==> src/rtl/adder_pkg.sv <==
// Shared definitions for the bit-serial adder: FSM state encoding and the
// supported operand width range.
package adder_pkg;

    localparam int WIDTH_MIN = 2;
    localparam int WIDTH_MAX = 32;

    typedef enum logic [1:0] {
        ST_IDLE  = 2'd0,
        ST_SHIFT = 2'd1,
        ST_DONE  = 2'd2
    } state_e;

endpackage : adder_pkg

==> src/rtl/full_adder.sv <==
// Combinational full adder built from two half adders; the two partial carries
// can never both be set, so an OR merges them.
module full_adder (
    input  logic x,
    input  logic y,
    input  logic ci,
    output logic s,
    output logic co
);

    logic s0;
    logic c0;
    logic c1;

    half_adder u_ha0 (
        .x (x),
        .y (y),
        .s (s0),
        .c (c0)
    );

    half_adder u_ha1 (
        .x (s0),
        .y (ci),
        .s (s),
        .c (c1)
    );

    assign co = c0 | c1;

endmodule : full_adder

==> src/rtl/half_adder.sv <==
// Single-bit half adder cell: sum is the XOR, carry the AND of the two inputs.
module half_adder (
    input  logic x,
    input  logic y,
    output logic s,
    output logic c
);

    assign s = x ^ y;
    assign c = x & y;

endmodule : half_adder

==> src/rtl/serial_adder.sv <==
// Bit-serial WIDTH-bit adder: one operand bit pair per cycle, LSB first,
// through a single full adder with a registered carry.
module serial_adder
    import adder_pkg::*;
#(
    parameter int WIDTH = 8
) (
    input  logic             clk,
    input  logic             rst_n,
    input  logic             start,
    input  logic [WIDTH-1:0] a,
    input  logic [WIDTH-1:0] b,
    input  logic             cin,
    output logic             busy,
    output logic             done,
    output logic [WIDTH-1:0] sum,
    output logic             cout
);

    localparam int CNT_W = $clog2(WIDTH);
    localparam logic [CNT_W-1:0] CNT_LAST = CNT_W'(WIDTH - 1);

    if (WIDTH < WIDTH_MIN || WIDTH > WIDTH_MAX) begin : g_bad_width
        $error("serial_adder: WIDTH out of supported range");
    end

    // Handshake: start is sampled only in IDLE or DONE; the edge that sees it
    // captures a/b/cin. done pulses for one cycle when sum/cout become valid,
    // and busy covers exactly the WIDTH bit-add cycles in between.
    state_e             state_q, state_d;
    logic [WIDTH-1:0]   a_sr_q, a_sr_d;
    logic [WIDTH-1:0]   b_sr_q, b_sr_d;
    logic [WIDTH-1:0]   sum_q, sum_d;
    logic [CNT_W-1:0]   cnt_q, cnt_d;
    logic               carry_q, carry_d;
    logic               cout_q, cout_d;
    logic               accept;
    logic               fa_s;
    logic               fa_c;

    full_adder u_fa (
        .x  (a_sr_q[0]),
        .y  (b_sr_q[0]),
        .ci (carry_q),
        .s  (fa_s),
        .co (fa_c)
    );

    always_comb begin
        state_d = state_q;
        a_sr_d  = a_sr_q;
        b_sr_d  = b_sr_q;
        sum_d   = sum_q;
        cnt_d   = cnt_q;
        carry_d = carry_q;
        cout_d  = cout_q;
        accept  = 1'b0;

        case (state_q)
            ST_IDLE: begin
                accept = start;
            end
            ST_SHIFT: begin
                a_sr_d  = a_sr_q >> 1;
                b_sr_d  = b_sr_q >> 1;
                sum_d   = {fa_s, sum_q[WIDTH-1:1]};
                carry_d = fa_c;
                // Counter parks on the last index instead of wrapping.
                if (cnt_q == CNT_LAST) begin
                    cout_d  = fa_c;
                    state_d = ST_DONE;
                end else begin
                    cnt_d = cnt_q + 1'b1;
                end
            end
            ST_DONE: begin
                accept = start;
                if (!start) begin
                    state_d = ST_IDLE;
                end
            end
            default: begin
                state_d = ST_IDLE;
            end
        endcase

        if (accept) begin
            state_d = ST_SHIFT;
            a_sr_d  = a;
            b_sr_d  = b;
            carry_d = cin;
            cnt_d   = '0;
            sum_d   = '0;
            cout_d  = 1'b0;
        end
    end

    always_ff @(posedge clk) begin
        if (!rst_n) begin
            state_q <= ST_IDLE;
            a_sr_q  <= '0;
            b_sr_q  <= '0;
            sum_q   <= '0;
            cnt_q   <= '0;
            carry_q <= 1'b0;
            cout_q  <= 1'b0;
        end else begin
            state_q <= state_d;
            a_sr_q  <= a_sr_d;
            b_sr_q  <= b_sr_d;
            sum_q   <= sum_d;
            cnt_q   <= cnt_d;
            carry_q <= carry_d;
            cout_q  <= cout_d;
        end
    end

    assign busy = (state_q == ST_SHIFT);
    assign done = (state_q == ST_DONE);
    assign sum  = sum_q;
    assign cout = cout_q;

endmodule : serial_adder

==> config.mk <==
export PLATFORM = asap7
export DESIGN_NAME = serial_adder
export DESIGN_NICKNAME = d
export VERILOG_FILES = /design/src/rtl/adder_pkg.sv /design/src/rtl/full_adder.sv /design/src/rtl/half_adder.sv /design/src/rtl/serial_adder.sv
export SDC_FILE = /design/constraint.sdc
export NUM_CORES = 1
export LEC_CHECK = 0
export ABC_AREA = 1
export BUFFER_PORTS_ARGS = -buffer_cell BUFx2_ASAP7_75t_R
export CORE_AREA = 1 1 9.1 9.3
export CORNER = BC
export CTS_CLUSTER_SIZE = 14
export DETAILED_ROUTE_END_ITERATION = 7
export DIE_AREA = 0 0 10.1 10.3
export PLACE_DENSITY = 0.68
export SKIP_CTS_REPAIR_TIMING = 1
export SLEW_MARGIN = 20
export SYNTH_ARGS = -nofsm -noshare
export SYNTH_HDL_FRONTEND = slang
export SYNTH_SLANG_ARGS = --single-unit
==> constraint.sdc <==
# times in ps, capacitances in fF
create_clock -name clk -period 145 [get_ports clk]
set_clock_uncertainty 5 [all_clocks]
set_input_delay 43.5 -clock clk [delete_from_list [all_inputs] [get_ports clk]]
set_output_delay 43.5 -clock clk [all_outputs]
set_load 0.5 [all_outputs]
==> asap7_excerpts/config.mk <==
# Some lines of asap7/config.mk
# The design's config.mk overrides what is set with ?=.
export DONT_USE_CELLS          = *x1p*_ASAP7* *xp*_ASAP7*
export DONT_USE_CELLS          += SDF* ICG*
export MIN_ROUTING_LAYER       ?= M2
export MIN_CLK_ROUTING_LAYER   ?= M4
export MAX_ROUTING_LAYER       ?= M7
==> asap7_excerpts/tech.lef <==
# Some lines of asap7/lef/asap7_tech_1x_201209.lef
LAYER M1
  TYPE ROUTING ;
  DIRECTION VERTICAL ;
  PITCH 0.036 ;
  WIDTH 0.018 ;
END M1
LAYER M2
  TYPE ROUTING ;
  DIRECTION HORIZONTAL ;
  WIDTH 0.018 ;
  PITCH 0.045 0.036 ;
END M2
LAYER M3
  TYPE ROUTING ;
  DIRECTION VERTICAL ;
  PITCH 0.036 ;
  WIDTH 0.018 ;
END M3
LAYER M4
  TYPE ROUTING ;
  DIRECTION HORIZONTAL ;
  PITCH 0.048 ;
  WIDTH 0.024 ;
END M4
LAYER M5
  TYPE ROUTING ;
  DIRECTION VERTICAL ;
  PITCH 0.048 ;
  WIDTH 0.024 ;
END M5
LAYER M6
  TYPE ROUTING ;
  DIRECTION HORIZONTAL ;
  PITCH 0.064 ;
  WIDTH 0.032 ;
END M6
LAYER M7
  TYPE ROUTING ;
  DIRECTION VERTICAL ;
  PITCH 0.064 ;
  WIDTH 0.032 ;
  TYPE ROUTING ;
  DIRECTION VERTICAL ;
END M7
# Some lines of asap7/lef/asap7sc7p5t_28_R_1x_220121a.lef
SITE asap7sc7p5t
  CLASS CORE ;
  SIZE 0.054 BY 0.270 ;
END asap7sc7p5t
==> asap7_excerpts/setRC.tcl <==
# Some lines of asap7/setRC.tcl
# Resistance in kohm and capacitance in fF, per um of wire. Final timing uses extracted values instead.
set_layer_rc -layer M2 -resistance 4.62311E-02 -capacitance 1.84542E-01
set_layer_rc -layer M3 -resistance 3.63251E-02 -capacitance 1.53955E-01
set_layer_rc -layer M4 -resistance 2.03083E-02 -capacitance 1.89434E-01
set_layer_rc -layer M5 -resistance 1.93005E-02 -capacitance 1.71593E-01
set_layer_rc -layer M6 -resistance 1.18619E-02 -capacitance 1.76146E-01
set_layer_rc -layer M7 -resistance 1.25311E-02 -capacitance 1.47030E-01
set_wire_rc -signal -resistance 3.23151E-02 -capacitance 1.73323E-01
set_wire_rc -clock -resistance 5.13971E-02 -capacitance 1.44549E-01
==> asap7_excerpts/cells.lib <==
/* Excerpt of the cell library that the flow read, with its values unchanged. Cells: for some kinds
   of gate, the type with the most instances after synthesis (run 1). It also covers part of the
   worst setup path after synthesis (run 1). Delay tables are given for some arcs of that path, cut
   to the rows and columns near its slews and loads. Further tables are examples, with their first
   few index points only. All files have the units and conditions of the first. Everything else is
   left out. */
/* asap7/lib/NLDM/asap7sc7p5t_AO_RVT_FF_nldm_211120.lib.gz */
library (asap7sc7p5t_AO_RVT_FF_nldm_211120) {
  delay_model : table_lookup;
  capacitive_load_unit (1,ff);
  leakage_power_unit : "1pW";
  time_unit : "1ps";
  voltage_unit : "1V";
  nom_temperature : 0;
  nom_voltage : 0.77;
  operating_conditions (PVT_0P77V_0C) {
    process : 1;
    temperature : 0;
    voltage : 0.77;
  }
  lu_table_template (delay_template_7x7_x1) {
    variable_1 : input_net_transition;
    variable_2 : total_output_net_capacitance;
  }
  cell (AOI21x1_ASAP7_75t_R) {
    area : 0.11664;
    leakage_power () {
      value : 80.7926;
    }
    pin (Y) {
      direction : output;
      function : "(!A1 * !B) + (!A2 * !B)";
      timing () {
        related_pin : "A2";
        timing_sense : negative_unate;
        timing_type : combinational;
        cell_rise (delay_template_7x7_x1) {
          index_1 ("10, 20");
          index_2 ("0.36, 0.72, 1.44, 2.88");
          values ( \
            "7.76555, 8.77546, 10.6628, 14.3608", \
            "9.39493, 10.5845, 12.7651, 16.7629" \
          );
        }
      }
    }
    pin (A1) {
      direction : input;
      capacitance : 1.23979;
    }
    pin (A2) {
      direction : input;
      capacitance : 1.08977;
    }
    pin (B) {
      direction : input;
      capacitance : 1.24162;
    }
  }
}
/* asap7/lib/NLDM/asap7sc7p5t_INVBUF_RVT_FF_nldm_220122.lib.gz */
library (asap7sc7p5t_INVBUF_RVT_FF_nldm_211120) {
  lu_table_template (delay_template_7x7_x1) {
    variable_1 : input_net_transition;
    variable_2 : total_output_net_capacitance;
  }
  cell (BUFx6f_ASAP7_75t_R) {
    area : 0.1458;
    pin (Y) {
      direction : output;
      function : "A";
      timing () {
        related_pin : "A";
        timing_sense : positive_unate;
        timing_type : combinational;
        cell_fall (delay_template_7x7_x1) {
          index_1 ("5, 10, 20");
          index_2 ("2.88, 5.76, 11.52, 23.04");
          values ( \
            "11.6621, 13.293, 16.0337, 20.8956", \
            "13.3651, 14.9841, 17.745, 22.5971", \
            "16.4406, 18.0847, 20.795, 25.6444" \
          );
        }
      }
    }
    pin (A) {
      direction : input;
      capacitance : 1.33316;
    }
  }
  cell (INVx1_ASAP7_75t_R) {
    area : 0.04374;
    leakage_power () {
      value : 32.6162;
    }
    pin (Y) {
      direction : output;
      function : "!A";
    }
    pin (A) {
      direction : input;
      capacitance : 0.683716;
    }
  }
  cell (INVx3_ASAP7_75t_R) {
    area : 0.0729;
    pin (Y) {
      direction : output;
      function : "!A";
      timing () {
        related_pin : "A";
        timing_sense : negative_unate;
        timing_type : combinational;
        cell_fall (delay_template_7x7_x1) {
          index_1 ("20, 40");
          index_2 ("2.88, 5.76");
          values ( \
            "8.23703, 11.5694", \
            "10.3766, 14.8628" \
          );
        }
      }
    }
    pin (A) {
      direction : input;
      capacitance : 1.95945;
    }
  }
}
/* asap7/lib/NLDM/asap7sc7p5t_SIMPLE_RVT_FF_nldm_211120.lib.gz */
library (asap7sc7p5t_SIMPLE_RVT_FF_nldm_250407) {
  lu_table_template (delay_template_7x7) {
    variable_1 : input_net_transition;
    variable_2 : total_output_net_capacitance;
  }
  power_lut_template (power_template_7x7) {
    variable_1 : input_transition_time;
    variable_2 : total_output_net_capacitance;
  }
  cell (NAND2x1_ASAP7_75t_R) {
    area : 0.08748;
    cell_leakage_power : 73.0228;
    leakage_power () {
      value : 73.0228;
    }
    pin (Y) {
      direction : output;
      function : "(!A) + (!B)";
      timing () {
        related_pin : "A";
        timing_sense : negative_unate;
        timing_type : combinational;
        cell_fall (delay_template_7x7) {
          index_1 ("10, 20");
          index_2 ("0.72, 1.44, 2.88");
          values ( \
            "6.52672, 8.19198, 11.166", \
            "7.63134, 9.55224, 12.9468" \
          );
        }
      }
    }
    pin (A) {
      direction : input;
      capacitance : 1.07898;
    }
    pin (B) {
      direction : input;
      capacitance : 1.08055;
    }
  }
  cell (NAND2x2_ASAP7_75t_R) {
    area : 0.1458;
    pin (Y) {
      direction : output;
      function : "(!A) + (!B)";
      timing () {
        related_pin : "B";
        timing_sense : negative_unate;
        timing_type : combinational;
        cell_rise (delay_template_7x7) {
          index_1 ("10, 20, 40");
          index_2 ("2.88, 5.76, 11.52");
          values ( \
            "10.0419, 14.0515, 21.8378", \
            "12.9648, 17.418, 25.23", \
            "17.103, 22.9483, 32.1045" \
          );
        }
      }
    }
    pin (A) {
      direction : input;
      capacitance : 2.09909;
    }
    pin (B) {
      direction : input;
      capacitance : 2.22176;
    }
  }
  cell (NOR2x1_ASAP7_75t_R) {
    area : 0.08748;
    cell_leakage_power : 45.8729;
    leakage_power () {
      value : 45.8729;
    }
    pin (Y) {
      direction : output;
      function : "(!A * !B)";
      timing () {
        related_pin : "B";
        timing_sense : negative_unate;
        timing_type : combinational;
        cell_rise (delay_template_7x7) {
          index_1 ("5, 10, 20");
          index_2 ("0.72, 1.44");
          values ( \
            "5.97304, 7.93538", \
            "7.35075, 9.4301", \
            "9.11875, 11.9025" \
          );
        }
      }
      internal_power () {
        related_pin : "B";
        rise_power (power_template_7x7) {
          index_1 ("5, 10, 20");
          index_2 ("0.72, 1.44, 2.88");
          values ( \
            "0.582777, 0.596245, 0.607077", \
            "0.567803, 0.578972, 0.593691", \
            "0.565157, 0.570824, 0.580211" \
          );
        }
      }
    }
    pin (A) {
      direction : input;
      capacitance : 1.08944;
    }
    pin (B) {
      direction : input;
      capacitance : 1.10419;
    }
  }
}
/* asap7/lib/NLDM/asap7sc7p5t_SEQ_RVT_FF_nldm_220123.lib */
library (asap7sc7p5t_SEQ_RVT_FF_nldm_220123) {
  power_lut_template (passive_power_template_7x1) {
    variable_1 : input_transition_time;
  }
  cell (DFFHQNx1_ASAP7_75t_R) {
    area : 0.2916;
    leakage_power () {
      value : 150.698;
    }
    pin (QN) {
      direction : output;
      function : "IQN";
    }
    pin (CLK) {
      direction : input;
      capacitance : 0.52201;
      internal_power () {
        when : "(!D * !QN)";
        fall_power (passive_power_template_7x1) {
          index_1 ("5, 10, 20");
          values ( \
            "0.729938, 0.724046, 0.718802" \
          );
        }
      }
    }
    pin (D) {
      direction : input;
      capacitance : 0.62135;
    }
    ff (IQN,IQNN) {
      clocked_on : "CLK";
      next_state : "!D";
    }
  }
}
# Cells and area after synthesis (run 1), for the excerpt's cell types

Instances and area:

| library cell     | count | area of all instances (sq um) |
|---|---|---|
| INVx1            | 36    | 1.575 |
| DFFHQNx1         | 31    | 9.040 |
| NOR2x1           | 27    | 2.362 |
| NAND2x1          | 21    | 1.837 |
| AOI21x1          | 19    | 2.216 |
| BUFx6f           | 5     | 0.729 |
| NAND2x2          | 2     | 0.292 |
| INVx3            | 1     | 0.073 |
| other types (14) | 53    | 7.348 |
| total            | 195   | 25.471 |

# Slew, load and delay along the worst setup path after synthesis (run 1)

No wires, ideal clock.

Path kind: input-to-reg
Arrival at the input port: 43.5 ps

Arcs:

| library cell | timing arc | transitions  | input slew (ps) | load capacitance (fF) | arc delay (ps) |
|---|---|---|---|---|---|
| BUFx6f       | A -> Y     | fall -> fall | 0.0             | 10.14                 | 13.7 |
| NAND2x2      | B -> Y     | fall -> rise | 12.0            | 8.81                  | 18.8 |
| INVx3        | A -> Y     | rise -> fall | 31.7            | 5.73                  | 13.5 |
| BUFx6f       | A -> Y     | fall -> fall | 16.6            | 11.62                 | 19.8 |
| AOI21x1      | A2 -> Y    | fall -> rise | 13.4            | 1.08                  | 10.4 |
| NAND2x1      | A -> Y     | rise -> fall | 19.4            | 1.10                  | 8.6 |
| NOR2x1       | B -> Y     | fall -> rise | 11.2            | 0.62                  | 7.3 |

Arrival: 135.5 ps
Required time: 124.7 ps
Path slack: -10.8 ps

==> impl_metrics.yaml, run 1 <==
power_and_ir_drop:
  clkPwrFrac_pct: 27.7
  p_comb_share_pct: 28.8
  seqPwrFrac_pct: 43.5
  ir_worst_vdd_mv: 7.65
  power_leakage_nw: 22.6
  p_switching_uw: 267
  p_int_uw: 580
  swShare_pct: 31.5
  power_density_mw_per_mm2: 23700
floorplan:
  die_width_um: 10.1
  core_um2: 65.2
  rows: 30
  start_util_pct: 39.1
  io_pins: 31
  die_y_um: 10.3
  die_area_um2: 104
run_status:
  violations: "negative setup slack"
  run_status: "finished, violations left"
clocking:
  htree_levels: 2
  clk_latency_ps: 37
  cts_tree: "built"
  clock_path_buffers: 2
  clk_pin_slew_ps: 24
  root_buffer: "BUFx2"
  cts-buffers-inserted: 5
  cts.sinks: 31
synth:
  synth-xor-area-share_pct: 0
  synth-compound-area-share_pct: 21.8
  netlist_area_um2: 25.5
  synth-seq-cells: 31
  yosys_warnings: 1
  synth_cell_types: 22
  synth_comb_area_leader: "simple AND/OR/NAND/NOR gates"
  syn_nets: 216
  synth_fa_ha_area_share_pct: 0.801
  synth.yosys.seq_area_share_pct: 35.5
  syn_area_per_cell_um2: 0.131
  synth_simple_gate_area_share_pct: 30.0
  syn_inst: 195
worst_setup_path:
  required_ps: 97
  r2r-end: "a_sr_q[1]$_SDFFE_PN0P_"
  worstReg2RegStart: "state_q[0]$_SDFFE_PN0P_"
  cp-start-kind: "flip-flop"
  rr_worst_depth: 7
  cp-end-kind: "output port"
  worstSetupPathType: "flip-flop to output port"
  crit_path_max_fanout: 4
  worst_ep_arrival_time_ps: 131
  reg2reg_slack_ps: -15
finish:
  syn_to_final_growth_pct: 40.4
  drive_gt1_share_pct: 44.6
  final_cells: 338
  finish.net_count: 298
  n_antenna_cell: 0
worst_hold_path:
  hold_path_class: "primary input to flip-flop"
  worstHoldStart: "a[7]"
  worstHoldEndpoint: "a_sr_q[7]$_SDFFE_PN0P_"
  hold_depth: 3
global_routing:
  grt_max_degree: 17
  grt_pass1_vias: 1697
  grt_usage_pct: 5.28
  grt_pass1_wl_um: 713
  grt_overflow: 0
drt:
  vias: 1762
  routed_wl_um: 436
  drt.antenna.violating_nets: 0
  avgViaCountPerCell: 5.21
  drtPass1Iterations: 3
  drcViolationCount: 0
  wl_per_cell_um: 1.29
  drt_iter0_markers: 22
placement:
  dpl_worst_slack_ps: -20.4
  gp_congestion: 0.505
  dpl.hpwl_um: 320
  dp.cells: 301
  portBuffers: 30
timing:
  hold_viol_final: 0
  period_needed_ps: 179
  final-setup-viol-count: 40
  setup_ws_ps: -34.3
  slew_viol_final: 0
  max_freq_mhz: 5580
  whs_ps: 11.5
  worst_slew_pin_slew_ps: 40.5
  rsz0062_at_grt: "yes"
  period_share_pct: 124
  relSlewSlack_pct: 87.3
run:
  drv_cap: 0
-- critical path, stage by stage (launching register included) --
cell and delay, ps:
DFFHQNx2 53, BUFx6f 19, NOR2x2 8, BUFx3 13
-- through the flow --
stage	setup TNS, ps	area (µm²)	power (mW)	util (%)
4_1_cts	-434	32.3	0.809	49.6
6_report	-357	35.8	0.846	54.9
3_3_place_gp	-232	31.5	0.583	48.3
5_1_grt	-554	35.8	0.871	54.9
3_5_place_dp	-275	31.5	0.585	48.3
2_1_floorplan	-90.7	26.0	0.533	-
-- cells in the mapped netlist --
cell	count	area share, %
NAND2x1	21	7.2
NOR2x1	27	9.3
AND2x2	1	0.34
AND3x1	6	2.1
NAND2x2	2	1.1
NOR2x2	2	1.1
OAI21x1	8	3.7
NOR3x1	4	2.5
BUFx3	2	0.69
AOI211x1	12	8.2
BUFx4f	1	0.46
INVx4	1	0.34
INVx3	1	0.29
INVx8	1	0.57
FAx1	1	0.80
DFFHQNx1	31	35
INVx1	36	6.2
NAND3x1	10	6.3
BUFx6f	5	2.9
BUFx2	2	0.57
AOI21x1	19	8.7
AOI22x1	2	1.1
-- sequential cells by signal, summed over array words and instances (netlist names) --
register / flops
a_sr_q: 8
b_sr_q: 8
sum: 8
cnt_q: 3
state_q: 2
carry_q: 1
cout: 1
-- layout by cell type, fill, tap and decap left out, drive strengths merged, types with 2 or more instances in the layout --
cell / instances
BUF: 91
AOI211: 12
NOR3: 4
DFFHQN: 31
OAI21: 8
NAND3: 10
AOI21: 19
NOR2: 30
AOI22: 2
INV: 40
AND3: 6
NAND2: 23
-- power by group through the flow --
stage / clock network (mW) / registers (mW) / logic, mW
6_report: 0.234 / 0.368 / 0.244
5_1_grt: 0.245 / 0.370 / 0.255
4_1_cts: 0.236 / 0.368 / 0.205
3_5_place_dp: 0 / 0.381 / 0.204
3_3_place_gp: 0 / 0.380 / 0.203
2_1_floorplan: 0 / 0.377 / 0.156
-- logic make-up after synthesis --
group,count (synthesis)
buf+inv,49
fa+ha+maj,1
compound gates,41
flops,31
simple gates,73
-- how the worst max path moves through the flow --
stage,end,depth (start not counted),from
3_3_place_gp,b_sr_q[3]$_SDFFE_PN0P_,5,state_q[0]$_SDFFE_PN0P_
4_1_cts,busy,3,state_q[0]$_SDFFE_PN0P_
5_1_grt,busy,3,state_q[0]$_SDFFE_PN0P_
6_report,busy,3,state_q[0]$_SDFFE_PN0P_
2_1_floorplan,a_sr_q[2]$_SDFFE_PN0P_,7,start
3_5_place_dp,b_sr_q[2]$_SDFFE_PN0P_,5,state_q[0]$_SDFFE_PN0P_
-- area by class of cell --
cell class | instances | area [µm²]
Clock buffer | 7 | 0.714
Fill cell | 356 | 29.4
Timing Repair Buffer | 84 | 7.83
Inverter | 39 | 2.00
Tap cell | 60 | 1.75
Clock inverter | 1 | 0.0729
Sequential cell | 31 | 9.05
Multi-Input combinational cell | 116 | 14.3
-- per-layer routing --
layer  global-route usage (%)  wire length, µm  up-vias
M3                       10.1              211       62
M7                          0                0        -
M6                          0                0        0
M4                       2.71               36       17
M1                          -                -      773
M5                       1.67               13        0
M2                       11.4              175      910
Note: power is estimated with default switching activity, not from simulation.
==> run 2, diff against run 1 <==
- CORE_AREA: 1 1 9.1 9.3 -> 1 1 11.2 11.4
- DIE_AREA: 0 0 10.1 10.3 -> 0 0 12.2 12.4
- PLACE_DENSITY: 0.68 -> 0.5
- SLEW_MARGIN: 20 -> unset
==> impl_metrics.yaml, run 2 (synthesis gave the netlist of run 1 again) <==
placement:
  portBuffers: 30
  placed_cell_area_um2: 32.0
  gp_congestion: 0.516
  dpl.hpwl_um: 356
floorplan:
  die_area_um2: 151
  rows: 38
  io_pins: 31
  start_util_pct: 24.5
  core_um2: 104
  die_width_um: 12.2
  die_y_um: 12.4
timing:
  setup_ws_ps: -33.1
  slew_viol_final: 0
  final-setup-viol-count: 42
  worst_slew_pin_slew_ps: 32.0
  fin_tns_setup_ps: -389
  whs_ps: 11.7
  rsz0062_at_grt: "yes"
  relSlewSlack_pct: 90.0
  period_share_pct: 123
  hold_viol_final: 0
  period_needed_ps: 178
  max_freq_mhz: 5610
worst_setup_path:
  required_ps: 97
  cp-start-kind: "flip-flop"
  crit_path_max_fanout: 3
  worst_ep_arrival_time_ps: 130
  cp-end-kind: "output port"
  worstSetupPathType: "flip-flop to output port"
  rr_worst_depth: 7
clocking:
  cts_tree: "built"
  clk_latency_ps: 38
  clock_path_buffers: 2
  cts-buffers-inserted: 5
  cts.sinks: 31
  clk_pin_slew_ps: 23
  htree_levels: 2
  root_buffer: "BUFx2"
drt:
  drt_iter0_markers: 10
  drcViolationCount: 0
  avgViaCountPerCell: 5.01
  drt.antenna.violating_nets: 0
  routed_wl_um: 484
  wl_per_cell_um: 1.38
  drtPass1Iterations: 2
  vias: 1760
run_status:
  run_status: "finished, violations left"
  violations: "negative setup slack"
worst_hold_path:
  hold_depth: 3
  hold_path_class: "primary input to flip-flop"
global_routing:
  grt_max_degree: 17
  grt_overflow: 0
  grt_usage_pct: 3.94
  grt_pass1_vias: 1639
  grt_pass1_wl_um: 751
power_and_ir_drop:
  ir_worst_vdd_mv: 6.36
  power_leakage_nw: 23.0
  power.total_uw: 912
  power_density_mw_per_mm2: 25200
finish:
  stdcell_area_um2: 36.2
  final_common_cell: "BUFx3"
  post-route-util_pct: 34.8
  syn_to_final_growth_pct: 42.3
  n_antenna_cell: 0
  finish.net_count: 295
  drive_gt1_share_pct: 42.2
  final_cell_mix: "46 x BUFx3, 30 x DFFHQNx1, 28 x INVx1"
run:
  drv_cap: 0
run 2: layout make-up:
| type | count | area (µm²) |
|---|---|---|
| Clock buffer | 8 | 1.06 |
| Fill cell | 538 | 67.9 |
| Inverter | 39 | 2.00 |
| Multi-Input combinational cell | 116 | 14.1 |
| Sequential cell | 31 | 9.05 |
| Tap cell | 76 | 2.22 |
| Timing Repair Buffer | 81 | 7.80 |
run 2: path summary, 6_finish.rpt:
| check | slack, ps | endpoint | startpoint |
|---|---|---|---|
| min reg2reg | 32 | cnt_q[2]$_SDFFE_PP0P_ | cnt_q[2]$_SDFFE_PP0P_ |
| max reg2reg | -18 | a_sr_q[4]$_SDFFE_PN0P_ | state_q[0]$_SDFFE_PN0P_ |
| min | 12 | a_sr_q[7]$_SDFFE_PN0P_ | a[7] |
| max | -33 | busy | state_q[0]$_SDFFE_PN0P_ |
run 2: per-layer routing:
layer  track usage (%)  vias up  wire (µm)
M4                1.71       21         24
M2                9.11      928        218
M6                   0        0          0
M3                7.14       44        221
M5                1.47        0         20
M7                   0        -          0
M1                   -      767          -
run 2: power breakdown:
group / internal [mW] / switching [mW] / total (mW)
Clock: 0.185 / 0.120 / 0.306
Combinational: 0.112 / 0.127 / 0.239
Sequential: 0.351 / 0.0162 / 0.367
Total: 0.649 / 0.263 / 0.912
run 2: through the flow:
| step | cells | setup slack (ps) |
|---|---|---|
| final | 351 | -33.1 |
| after global routing | 351 | -38.9 |
| after CTS | 327 | -52.1 |
| after detailed placement | 319 | -13.7 |
| after global placement | 319 | -12.8 |
| after floorplan | 195 | -8.66 |
run 2: critical path, cell delays in order (launching register included):
cell and delay (ps):
DFFHQNx2 51, BUFx3 19, NOR2x2 9, BUFx3 13
